**config.mk**
```make
export PLATFORM = ihp-sg13g2
export DESIGN_NAME = apb_sync_bridge
export DESIGN_NICKNAME = d
export VERILOG_FILES = /design/src/rtl/apb_bridge_pkg.sv /design/src/rtl/apb_bridge_timeout_cnt.sv /design/src/rtl/apb_sync_bridge.sv
export SDC_FILE = /design/constraint.sdc
export NUM_CORES = 1
export LEC_CHECK = 0
export ABC_AREA = 1
export BUFFER_PORTS_ARGS = -buffer_cell sg13g2_buf_2
export CAP_MARGIN = 0
export CELL_PAD_IN_SITES_DETAIL_PLACEMENT = 1
export CELL_PAD_IN_SITES_GLOBAL_PLACEMENT = 1
export CORE_ASPECT_RATIO = 1.2
export CORE_MARGIN = 20
export CORE_UTILIZATION = 35
export DETAILED_ROUTE_END_ITERATION = 16
export GPL_ROUTABILITY_DRIVEN = 0
export GPL_TIMING_DRIVEN = 0
export PLACE_DENSITY_LB_ADDON = 0.1
export SLEW_MARGIN = 0
export SYNTH_ARGS = -nofsm -noshare
export SYNTH_HDL_FRONTEND = slang
export SYNTH_HIERARCHICAL = 1
export SYNTH_SLANG_ARGS = --single-unit
```
**constraint.sdc**
```tcl
create_clock -name clk -period 0.8 [get_ports clk]
set_input_delay 0.08 -clock clk [delete_from_list [all_inputs] [get_ports clk]]
set_output_delay 0.08 -clock clk [all_outputs]
set_load 0.05 [all_outputs]
```
**src/rtl/apb_bridge_pkg.sv**
```systemverilog
// Shared types and helpers for the APB synchronous register-slice bridge.
package apb_bridge_pkg;

    localparam int unsigned APB_PROT_WIDTH = 3;

    typedef enum logic [1:0] {
        IDLE   = 2'd0,
        SETUP  = 2'd1,
        ACCESS = 2'd2,
        RESP   = 2'd3
    } apb_state_e;

    function automatic int unsigned strb_width(input int unsigned data_width);
        return data_width / 8;
    endfunction

endpackage

```
**src/rtl/apb_bridge_timeout_cnt.sv**
```systemverilog
// ACCESS-phase wait counter for the APB bridge; expire flags the terminal count.
module apb_bridge_timeout_cnt #(
    parameter int unsigned TIMEOUT_CYCLES = 256
) (
    input  logic clk,
    input  logic rst_n,
    input  logic clear,
    input  logic enable,
    output logic expire
);

    localparam int unsigned CNT_WIDTH = $clog2(TIMEOUT_CYCLES);
    localparam logic [CNT_WIDTH-1:0] TERMINAL = CNT_WIDTH'(TIMEOUT_CYCLES - 1);

    logic [CNT_WIDTH-1:0] cnt_q;
    logic [CNT_WIDTH-1:0] cnt_d;

    // Saturate at the terminal count; the bridge leaves ACCESS on expiry anyway.
    always_comb begin
        cnt_d = cnt_q;
        if (clear) begin
            cnt_d = '0;
        end else if (enable && (cnt_q != TERMINAL)) begin
            cnt_d = cnt_q + CNT_WIDTH'(1);
        end
    end

    // expire is registered alongside the count so it always equals (cnt_q == TERMINAL).
    always_ff @(posedge clk or negedge rst_n) begin
        if (!rst_n) begin
            cnt_q  <= '0;
            expire <= 1'b0;
        end else begin
            cnt_q  <= cnt_d;
            expire <= (cnt_d == TERMINAL);
        end
    end

endmodule

```
**src/rtl/apb_sync_bridge.sv**
```systemverilog
// Single-clock APB4 register slice with fully registered request/response paths.
// Optional downstream timeout enabled by defining APB_SYNC_BRIDGE_TIMEOUT_EN.
module apb_sync_bridge
    import apb_bridge_pkg::*;
#(
    parameter int unsigned APB_ADDR_WIDTH = 32,
    parameter int unsigned APB_DATA_WIDTH = 32,
    parameter int unsigned TIMEOUT_CYCLES = 256
) (
    input  logic                          clk,
    input  logic                          rst_n,
    input  logic [APB_ADDR_WIDTH-1:0]     PADDR_i,
    input  logic [APB_DATA_WIDTH-1:0]     PWDATA_i,
    input  logic                          PWRITE_i,
    input  logic [APB_DATA_WIDTH/8-1:0]   PSTRB_i,
    input  logic [2:0]                    PPROT_i,
    input  logic                          PSEL_i,
    input  logic                          PENABLE_i,
    output logic [APB_DATA_WIDTH-1:0]     PRDATA_o,
    output logic                          PREADY_o,
    output logic                          PSLVERR_o,
    output logic [APB_ADDR_WIDTH-1:0]     m_PADDR_o,
    output logic [APB_DATA_WIDTH-1:0]     m_PWDATA_o,
    output logic                          m_PWRITE_o,
    output logic [APB_DATA_WIDTH/8-1:0]   m_PSTRB_o,
    output logic [2:0]                    m_PPROT_o,
    output logic                          m_PSEL_o,
    output logic                          m_PENABLE_o,
    input  logic [APB_DATA_WIDTH-1:0]     m_PRDATA_i,
    input  logic                          m_PREADY_i,
    input  logic                          m_PSLVERR_i,
    output logic                          timeout_o
);

    localparam int unsigned AW = APB_ADDR_WIDTH;
    localparam int unsigned DW = APB_DATA_WIDTH;
    localparam int unsigned SW = strb_width(APB_DATA_WIDTH);
    localparam int unsigned PW = APB_PROT_WIDTH;

    // Elaboration-time parameter sanity checks.
    if ((DW == 0) || ((DW % 8) != 0)) begin : g_bad_data_width
        $error("apb_sync_bridge: APB_DATA_WIDTH must be a non-zero multiple of 8");
    end
    if ((TIMEOUT_CYCLES < 2) || (TIMEOUT_CYCLES > 65535)) begin : g_bad_timeout
        $error("apb_sync_bridge: TIMEOUT_CYCLES must be in 2..65535");
    end

    // Acceptance keys on PSEL_i in IDLE only; PENABLE_i carries nothing extra.
    logic unused_penable;
    assign unused_penable = PENABLE_i;

    apb_state_e state_q, state_d;
    logic       aborted_q, aborted_d;

    logic [AW-1:0] paddr_q, paddr_d;
    logic [DW-1:0] pwdata_q, pwdata_d;
    logic          pwrite_q, pwrite_d;
    logic [SW-1:0] pstrb_q, pstrb_d;
    logic [PW-1:0] pprot_q, pprot_d;

    logic          m_psel_q, m_psel_d;
    logic          m_penable_q, m_penable_d;
    logic          pready_q, pready_d;
    logic [DW-1:0] prdata_q, prdata_d;
    logic          pslverr_q, pslverr_d;
    logic          abort_now;
    logic          expire;

`ifdef APB_SYNC_BRIDGE_TIMEOUT_EN
    logic timeout_q, timeout_d;

    apb_bridge_timeout_cnt #(
        .TIMEOUT_CYCLES (TIMEOUT_CYCLES)
    ) u_timeout_cnt (
        .clk    (clk),
        .rst_n  (rst_n),
        .clear  (state_q != ACCESS),
        .enable ((state_q == ACCESS) && !m_PREADY_i),
        .expire (expire)
    );

    assign timeout_o = timeout_q;
`else
    assign expire    = 1'b0;
    assign timeout_o = 1'b0;
`endif

    // A dropped PSEL_i at any point after acceptance discards the response.
    assign abort_now = aborted_q || !PSEL_i;

    // Next-state and next-output logic; every register output is derived here.
    always_comb begin
        state_d   = state_q;
        aborted_d = aborted_q;
        paddr_d   = paddr_q;
        pwdata_d  = pwdata_q;
        pwrite_d  = pwrite_q;
        pstrb_d   = pstrb_q;
        pprot_d   = pprot_q;
        prdata_d  = '0;
        pslverr_d = 1'b0;
`ifdef APB_SYNC_BRIDGE_TIMEOUT_EN
        timeout_d = 1'b0;
`endif

        case (state_q)
            IDLE: begin
                if (PSEL_i && !pready_q) begin
                    paddr_d   = PADDR_i;
                    pwdata_d  = PWDATA_i;
                    pwrite_d  = PWRITE_i;
                    pstrb_d   = PWRITE_i ? PSTRB_i : '0;
                    pprot_d   = PPROT_i;
                    aborted_d = 1'b0;
                    state_d   = SETUP;
                end
            end
            SETUP: begin
                if (!PSEL_i) begin
                    aborted_d = 1'b1;
                end
                state_d = ACCESS;
            end
            ACCESS: begin
                if (!PSEL_i) begin
                    aborted_d = 1'b1;
                end
                if (m_PREADY_i) begin
                    state_d   = abort_now ? IDLE : RESP;
                    prdata_d  = pwrite_q ? '0 : m_PRDATA_i;
                    pslverr_d = m_PSLVERR_i;
                end else if (expire) begin
                    state_d   = abort_now ? IDLE : RESP;
                    pslverr_d = 1'b1;
`ifdef APB_SYNC_BRIDGE_TIMEOUT_EN
                    timeout_d = 1'b1;
`endif
                end
            end
            RESP: begin
                state_d = IDLE;
            end
            default: begin
                state_d = IDLE;
            end
        endcase

        // Response fields are visible only during the single RESP cycle.
        if (state_d != RESP) begin
            prdata_d  = '0;
            pslverr_d = 1'b0;
        end

        m_psel_d    = (state_d == SETUP) || (state_d == ACCESS);
        m_penable_d = (state_d == ACCESS);
        pready_d    = (state_d == RESP);
    end

    always_ff @(posedge clk or negedge rst_n) begin
        if (!rst_n) begin
            state_q     <= IDLE;
            aborted_q   <= 1'b0;
            paddr_q     <= '0;
            pwdata_q    <= '0;
            pwrite_q    <= 1'b0;
            pstrb_q     <= '0;
            pprot_q     <= '0;
            m_psel_q    <= 1'b0;
            m_penable_q <= 1'b0;
            pready_q    <= 1'b0;
            prdata_q    <= '0;
            pslverr_q   <= 1'b0;
        end else begin
            state_q     <= state_d;
            aborted_q   <= aborted_d;
            paddr_q     <= paddr_d;
            pwdata_q    <= pwdata_d;
            pwrite_q    <= pwrite_d;
            pstrb_q     <= pstrb_d;
            pprot_q     <= pprot_d;
            m_psel_q    <= m_psel_d;
            m_penable_q <= m_penable_d;
            pready_q    <= pready_d;
            prdata_q    <= prdata_d;
            pslverr_q   <= pslverr_d;
        end
    end

`ifdef APB_SYNC_BRIDGE_TIMEOUT_EN
    always_ff @(posedge clk or negedge rst_n) begin
        if (!rst_n) begin
            timeout_q <= 1'b0;
        end else begin
            timeout_q <= timeout_d;
        end
    end
`endif

    assign m_PADDR_o   = paddr_q;
    assign m_PWDATA_o  = pwdata_q;
    assign m_PWRITE_o  = pwrite_q;
    assign m_PSTRB_o   = pstrb_q;
    assign m_PPROT_o   = pprot_q;
    assign m_PSEL_o    = m_psel_q;
    assign m_PENABLE_o = m_penable_q;
    assign PREADY_o    = pready_q;
    assign PRDATA_o    = prdata_q;
    assign PSLVERR_o   = pslverr_q;

endmodule
```
==> impl_results.md, run 1 <==
- Status: finished, violations left
- Failing checks: fanout limit, setup timing
- Largest net degree at the start of global routing: 17
- Reg-to-Reg Start: state_q[1]
- Syn_area_per_cell: 26.8 um2
- Post-synth top area share: 68.5%
- Worst-Margin Slew: 258 ps
- Die Ht: 205 um
- Delay-heaviest family, CP: buffers and inverters
- Seq cells post-synth: 111
- Antenna diodes: 0
- Number of max-cap violations: 0
- Iter 0 DRT Violations: 107
- Grt ovf: 0
- Sequential share of the synthesized area: 68.5%
- Final #Nets: 795
- Post-Syn Instances: 296
- Worst Min Path Start: m_PREADY_i
- DR pass1 iterations: 4
- Synth cell types: 20
- Antenna-violating nets left: 0
- Share of post-route cells with drive strength above 1: 44.8%
- Final worst slack: -134 ps
- Worst setup startpoint: state_q[1]
- Sw frac: 30.1%
- Achievable Freq: 1070 MHz
- Worst-path clk slew: 30 ps
- Critical path buffer and inverter count: 4
- Critical Path End Type: flip-flop
- Crit-path max cell delay: 190 ps
- Hpwl dp: 15800 um
- Worst IR drop on VDD: 0.0247 V
- Fin Clk Skew: 3.55 ps
- Final hold viol count: 0
- Endpoints failing setup: 101
- Tap cell count: 0
- Worst Hold Depth: 4
- Reg2reg setup slack: -130 ps
- Worst-Skew Late Latency: 300 ps
- DR DRC count: 0
- Pins over their fanout limit: 1
- Period minus WS final: 934 ps
- Clock power share: 19.5%
- Logic pwr share: 36.5%
- Worst-path fanout max: 8
- Die area: 36400 um2
- Total power draw: 24.7 mW
- Routed WL per cell: 32.8 um
- # rows: 42
- DR top layer: Metal4
- Worst path cell trace: nor2_2 > nand2_2 > buf_8 > buf_16 > buf_8 > buf_16 > mux2_1
- Slowest-stage cell, CP: dfrbpq_2
- Routed Metal3 length: 9700 um
- Reg2reg path depth: 7
- Clock Path Buffers: 2
- Mapped Nets: 406
- Initial antenna violation count: 0
- Slew Limit Fails: 0
- Hold Path Class: in -> reg
- Clock sink total: 111
- R2r endpoint: m_PWDATA_o[24]
- DP Area: 10100 um2
- Sequential cell fraction of total power: 44.0%
- Min-Delay Endpoint: state_q[1]
- Power Internal: 17.2 mW
- H-tree levels: 4
- Critical path type: reg -> reg
- DR WL Metal4: 178 um
- Startpoint type of the worst setup path: flip-flop
- Cts bufs inserted: 17
- RSZ-0062 raised after global routing: yes
- Critical path depth in cells: 7
- Final cycle utilization of the critical path: 117%
- Count leader, synth: dfrbpq_1
- Power Density: 1820 nW/um2
- Worst EP arrival: 1100 ps
- Ys flop type: dfrbpq_1
- Fin area: 13500 um2
- Initial Util: 36.4%
- Cell Area, Synth: 7940 um2
- Root Driver: buf_8
- Worst hold slack: 65.1 ps
- # IOs: 219
- CTS tree: done
- Top cells by area, synth: dfrbpq_1 (69%), mux2_1 (15%), nor3_2 (6.0%)
- Post-synth top cells: dfrbpq_1 (111), mux2_1 (67), inv_1 (39)
- CP Data Required Time: 970 ps
- Core outline area: 21800 um2
- Total GRT Usage: 8.40%
- P&R area growth vs syn: 70.6%
- Wl on Metal2: 13000 um
- First-pass GRT wire length: 32900 um
- IO buf count: 216
- Headroom to the max-slew limit: 89.7%
- Vias in the first global route: 4050
- Static leakage: 602 nW
- Routed WL: 22900 um
- Die W: 177 um
- Vias post-DR: 3545
- Switch Pwr: 7.43 mW
- Via density: 5.09
- Yosys Warn Count: 3
- Synth area leader: dfrbpq_1
## worst reg2reg max path, stage by stage (launching register included)
cell and delay [ps]:
dfrbpq_2 190, nor2_2 60, nand2_2 80, buf_8 90
buf_16 80, buf_8 80, buf_16 80, mux2_1 150
## how the worst max path moves through the flow
stage	to
2_1_floorplan	m_PADDR_o[0]
3_3_place_gp	m_PWDATA_o[28]
3_5_place_dp	m_PWDATA_o[17]
4_1_cts	m_PADDR_o[21]
5_1_grt	m_PADDR_o[5]
6_report	m_PWDATA_o[24]
## final cells by class
cell class,count,area [um2]
timing repair buffer,371,4610
multi-input combinational,128,2000
sequential,111,5450
fill,1225,8260
inverter,41,241
tie,1,7.26
buffer,14,385
clock inverter,1,5.44
clock buffer,30,844
## cells in the final DEF (no fill, tap or decap), types with 6 or more instances in the layout
cell	Yosys	layout
buf_2	1	218
dfrbpq_1	111	107
dlygate4sd3_1	0	106
mux2_1	67	67
buf_1	2	45
inv_1	39	38
buf_16	0	33
nor3_2	29	29
buf_8	10	13
nand2_1	14	8
nand2_2	1	7
o21ai_1	6	6
## repair_timing
item                                    CTS  global route
pin swaps                                 4             2
resized for setup                        70             9
setup buffers                            24             3
cloned                                    0             0
hold endpoints to repair                106             0
endpoints found under the setup margin  104           108
hold buffers                            106             0
## flip-flops by register name, summed over array words and instances, names as in the netlist, 2 cells and up
signal and cells:
PRDATA_o 32, m_PADDR_o 32, m_PWDATA_o 32, m_PSTRB_o 4, m_PPROT_o 3, state_q 2
## per-stage QoR
step,cells,setup WS (ps),utilization [%],TNS (ps)
2_1_floorplan,296,-8.24,-,-419
3_3_place_gp,512,-904,45.4,-101840
3_5_place_dp,544,-661,46.5,-56870
4_1_cts,700,-132,61.9,-9370
5_1_grt,697,-176,62.1,-13340
6_report,697,-134,62.1,-8100
## power by group through the flow
stage	Clock [mW]	Sequential (mW)	Combinational, mW
after detailed placement	0	10.9	7.62
final	4.81	10.9	9.01
after floorplan	0	13.9	2.13
after global placement	0	10.8	7.46
after CTS	4.92	10.8	8.94
after global routing	5.12	11.0	9.46
## logic make-up after synthesis
family | after synthesis | synth area share (%)
compound gates | 6 | 0.686
buf+inv | 56 | 6.54
flops | 111 | 68.5
mux | 67 | 15.3
other cells | 1 | 0.0914
simple gates | 55 | 8.85
## routing by layer
| layer | global-route usage [%] | vias to the layer above |
|---|---|---|
| Metal1 | - | 1857 |
| Metal2 | 22.0 | 1664 |
| Metal3 | 12.6 | 24 |
| Metal4 | 0.0866 | 0 |
| Metal5 | 0 | - |
No activity file was read; power rests on OpenSTA's default activity.
==> inputs of run 2 (changes only) <==
- GPL_TIMING_DRIVEN: 0 -> default
==> impl_results.md, run 2 (synthesis gave the netlist of run 1 again) <==
- P&R area growth vs syn: 66.0%
- Clock power share: 19.8%
- Hpwl dp: 15200 um
- Clock sink total: 111
- DR DRC count: 0
- Register area: 5450 um2
- Iter 0 DRT Violations: 86
- Clock Path Buffers: 2
- IO buf count: 216
- Grt ovf: 0
- Root Driver: buf_8
- Fin Clk Skew: 6.82 ps
- Die Ht: 205 um
- Most common cell after layout, fill and taps aside: buf_2
- Routed WL per cell: 30.2 um
- Cts bufs inserted: 17
- Final worst slack: -45.1 ps
- Worst-Skew Late Latency: 300 ps
- Reg-to-Reg Start: state_q[1]
- Initial Util: 36.4%
- Power Density: 1830 nW/um2
- DP Area: 10300 um2
- Period minus WS final: 845 ps
- Final hold viol count: 0
- Sequential cell fraction of total power: 45.1%
- R2r endpoint: m_PADDR_o[9]
- Worst-Margin Slew: 198 ps
- Antenna-violating nets left: 0
- Antenna diodes: 0
- Achievable Freq: 1180 MHz
- Vias in the first global route: 3889
- Worst-path clk slew: 30 ps
- H-tree levels: 4
- Tap cell count: 0
- Final design utilization: 60.4%
- Initial antenna violation count: 0
- # rows: 42
- Static leakage: 614 nW
- Final #Nets: 794
- Area of the multi-input gates: 1990 um2
- Routed WL: 21000 um
- Via density: 4.90
- Reg2reg path depth: 5
- # IOs: 219
- RSZ-0062 raised after global routing: yes
- Critical Path End Type: flip-flop
- Fin area: 13200 um2
- Reg2reg setup slack: -50 ps
- Die area: 36400 um2
- Logic pwr share: 35.1%
- Startpoint type of the worst setup path: flip-flop
- Min-Delay Endpoint: m_PWRITE_o
- Critical path type: reg -> reg
- Die W: 177 um
- CP Data Required Time: 970 ps
- Slew Limit Fails: 0
- Failing checks: fanout limit, setup timing
- DR pass1 iterations: 4
- Core outline area: 21800 um2
- CTS tree: done
- Total GRT Usage: 7.67%
- Hold Path Class: in -> reg
- Worst EP arrival: 1020 ps
- Sw frac: 29.9%
- Commonest cells after routing, fill and taps aside: buf_2 (229), dfrbpq_1 (107), dlygate4sd3_1 (104)
- Largest net degree at the start of global routing: 17
- Power Internal: 16.9 mW
- Final cycle utilization of the critical path: 106%
- Dpl cells: 553
- Endpoints failing setup: 102
- Worst IR drop on VDD: 0.0213 V
- Vias post-DR: 3410
- Fill cells: 1255
- Worst Min Path Start: PWRITE_i
- Worst Hold Depth: 3
- Worst-path fanout max: 4
- Headroom to the max-slew limit: 92.1%
- Status: finished, violations left
- Switch Pwr: 7.19 mW
- Share of post-route cells with drive strength above 1: 46.0%
- Final cell count without fillers: 696
- Number of max-cap violations: 0
- Pins over their fanout limit: 1
- First-pass GRT wire length: 30400 um
==> run 2: cell types whose count changed in the layout (fill, tap and decap cells not counted), sizes merged <==
cell / previous run / this run
dlygate4sd3: 106 / 104
buf: 309 / 310
==> run 2: layer usage <==
layer   vias to the layer above  wire, um  share of wire [%]  track usage (%)
Metal4                        0        54               0.26                0
Metal5                        -         0                  0                0
Metal3                        6      9340                 44             12.1
Metal1                     1853         -                  -                -
Metal2                     1551     11600                 55             19.4
==> run 2: per-stage QoR <==
step           TNS (ps)  setup slack, ps  hold WS [ps]  power [mW]
6_report          -2250            -45.1          10.1        24.0
5_1_grt           -6630            -96.7          9.97        24.9
4_1_cts           -3210            -48.9          5.57        24.0
3_5_place_dp      -3670             -117           234        18.5
3_3_place_gp      -1540            -61.1           234        18.4
2_1_floorplan      -419            -8.24           161        16.0
==> run 2: power groups by stage <==
stage | clock (mW) | sequential (mW) | combinational (mW)
after floorplan | 0 | 13.9 | 2.13
after global placement | 0 | 10.9 | 7.59
after detailed placement | 0 | 10.9 | 7.62
after CTS | 4.86 | 10.8 | 8.30
after global routing | 5.05 | 11.0 | 8.87
final | 4.76 | 10.8 | 8.44
==> run 2: worst max-delay path by stage <==
stage | from | end | slack, ps | cells after the start
after floorplan | PREADY_o | m_PADDR_o[0] | -8 | 5
after CTS | state_q[0] | state_q[0] | -50 | 7
after global routing | state_q[1] | m_PSTRB_o[2] | -100 | 6
after global placement | state_q[1] | m_PSTRB_o[1] | -60 | 6
after detailed placement | state_q[0] | m_PSTRB_o[3] | -120 | 6
final | state_q[1] | m_PADDR_o[9] | -50 | 5
==> run 2: area by class of cell <==
type	count	area share, %
flip-flops and latches	111	41.3
inverters	41	1.80
repair buffers	384	35.3
tie cells	1	0.0551
clock buffers	30	6.40
clock inverters	1	0.0413
multi-input cells	128	15.1
==> run 2: worst max-delay path, stage by stage (launching register included) <==
cell	delay, ps
dfrbpq_2	190
nor2_2	50
nand2_2	120
buf_4	130
buf_1	100
mux2_1	150
==> run 2: repair_timing <==
| item | in CTS | in global routing |
|---|---|---|
| hold buffers | 104 | 0 |
| endpoints found under the setup margin | 94 | 108 |
| hold endpoints to repair | 104 | 0 |
| gates resized for setup | 22 | 11 |
| pin swaps | 4 | 4 |
| setup buffers | 9 | 0 |
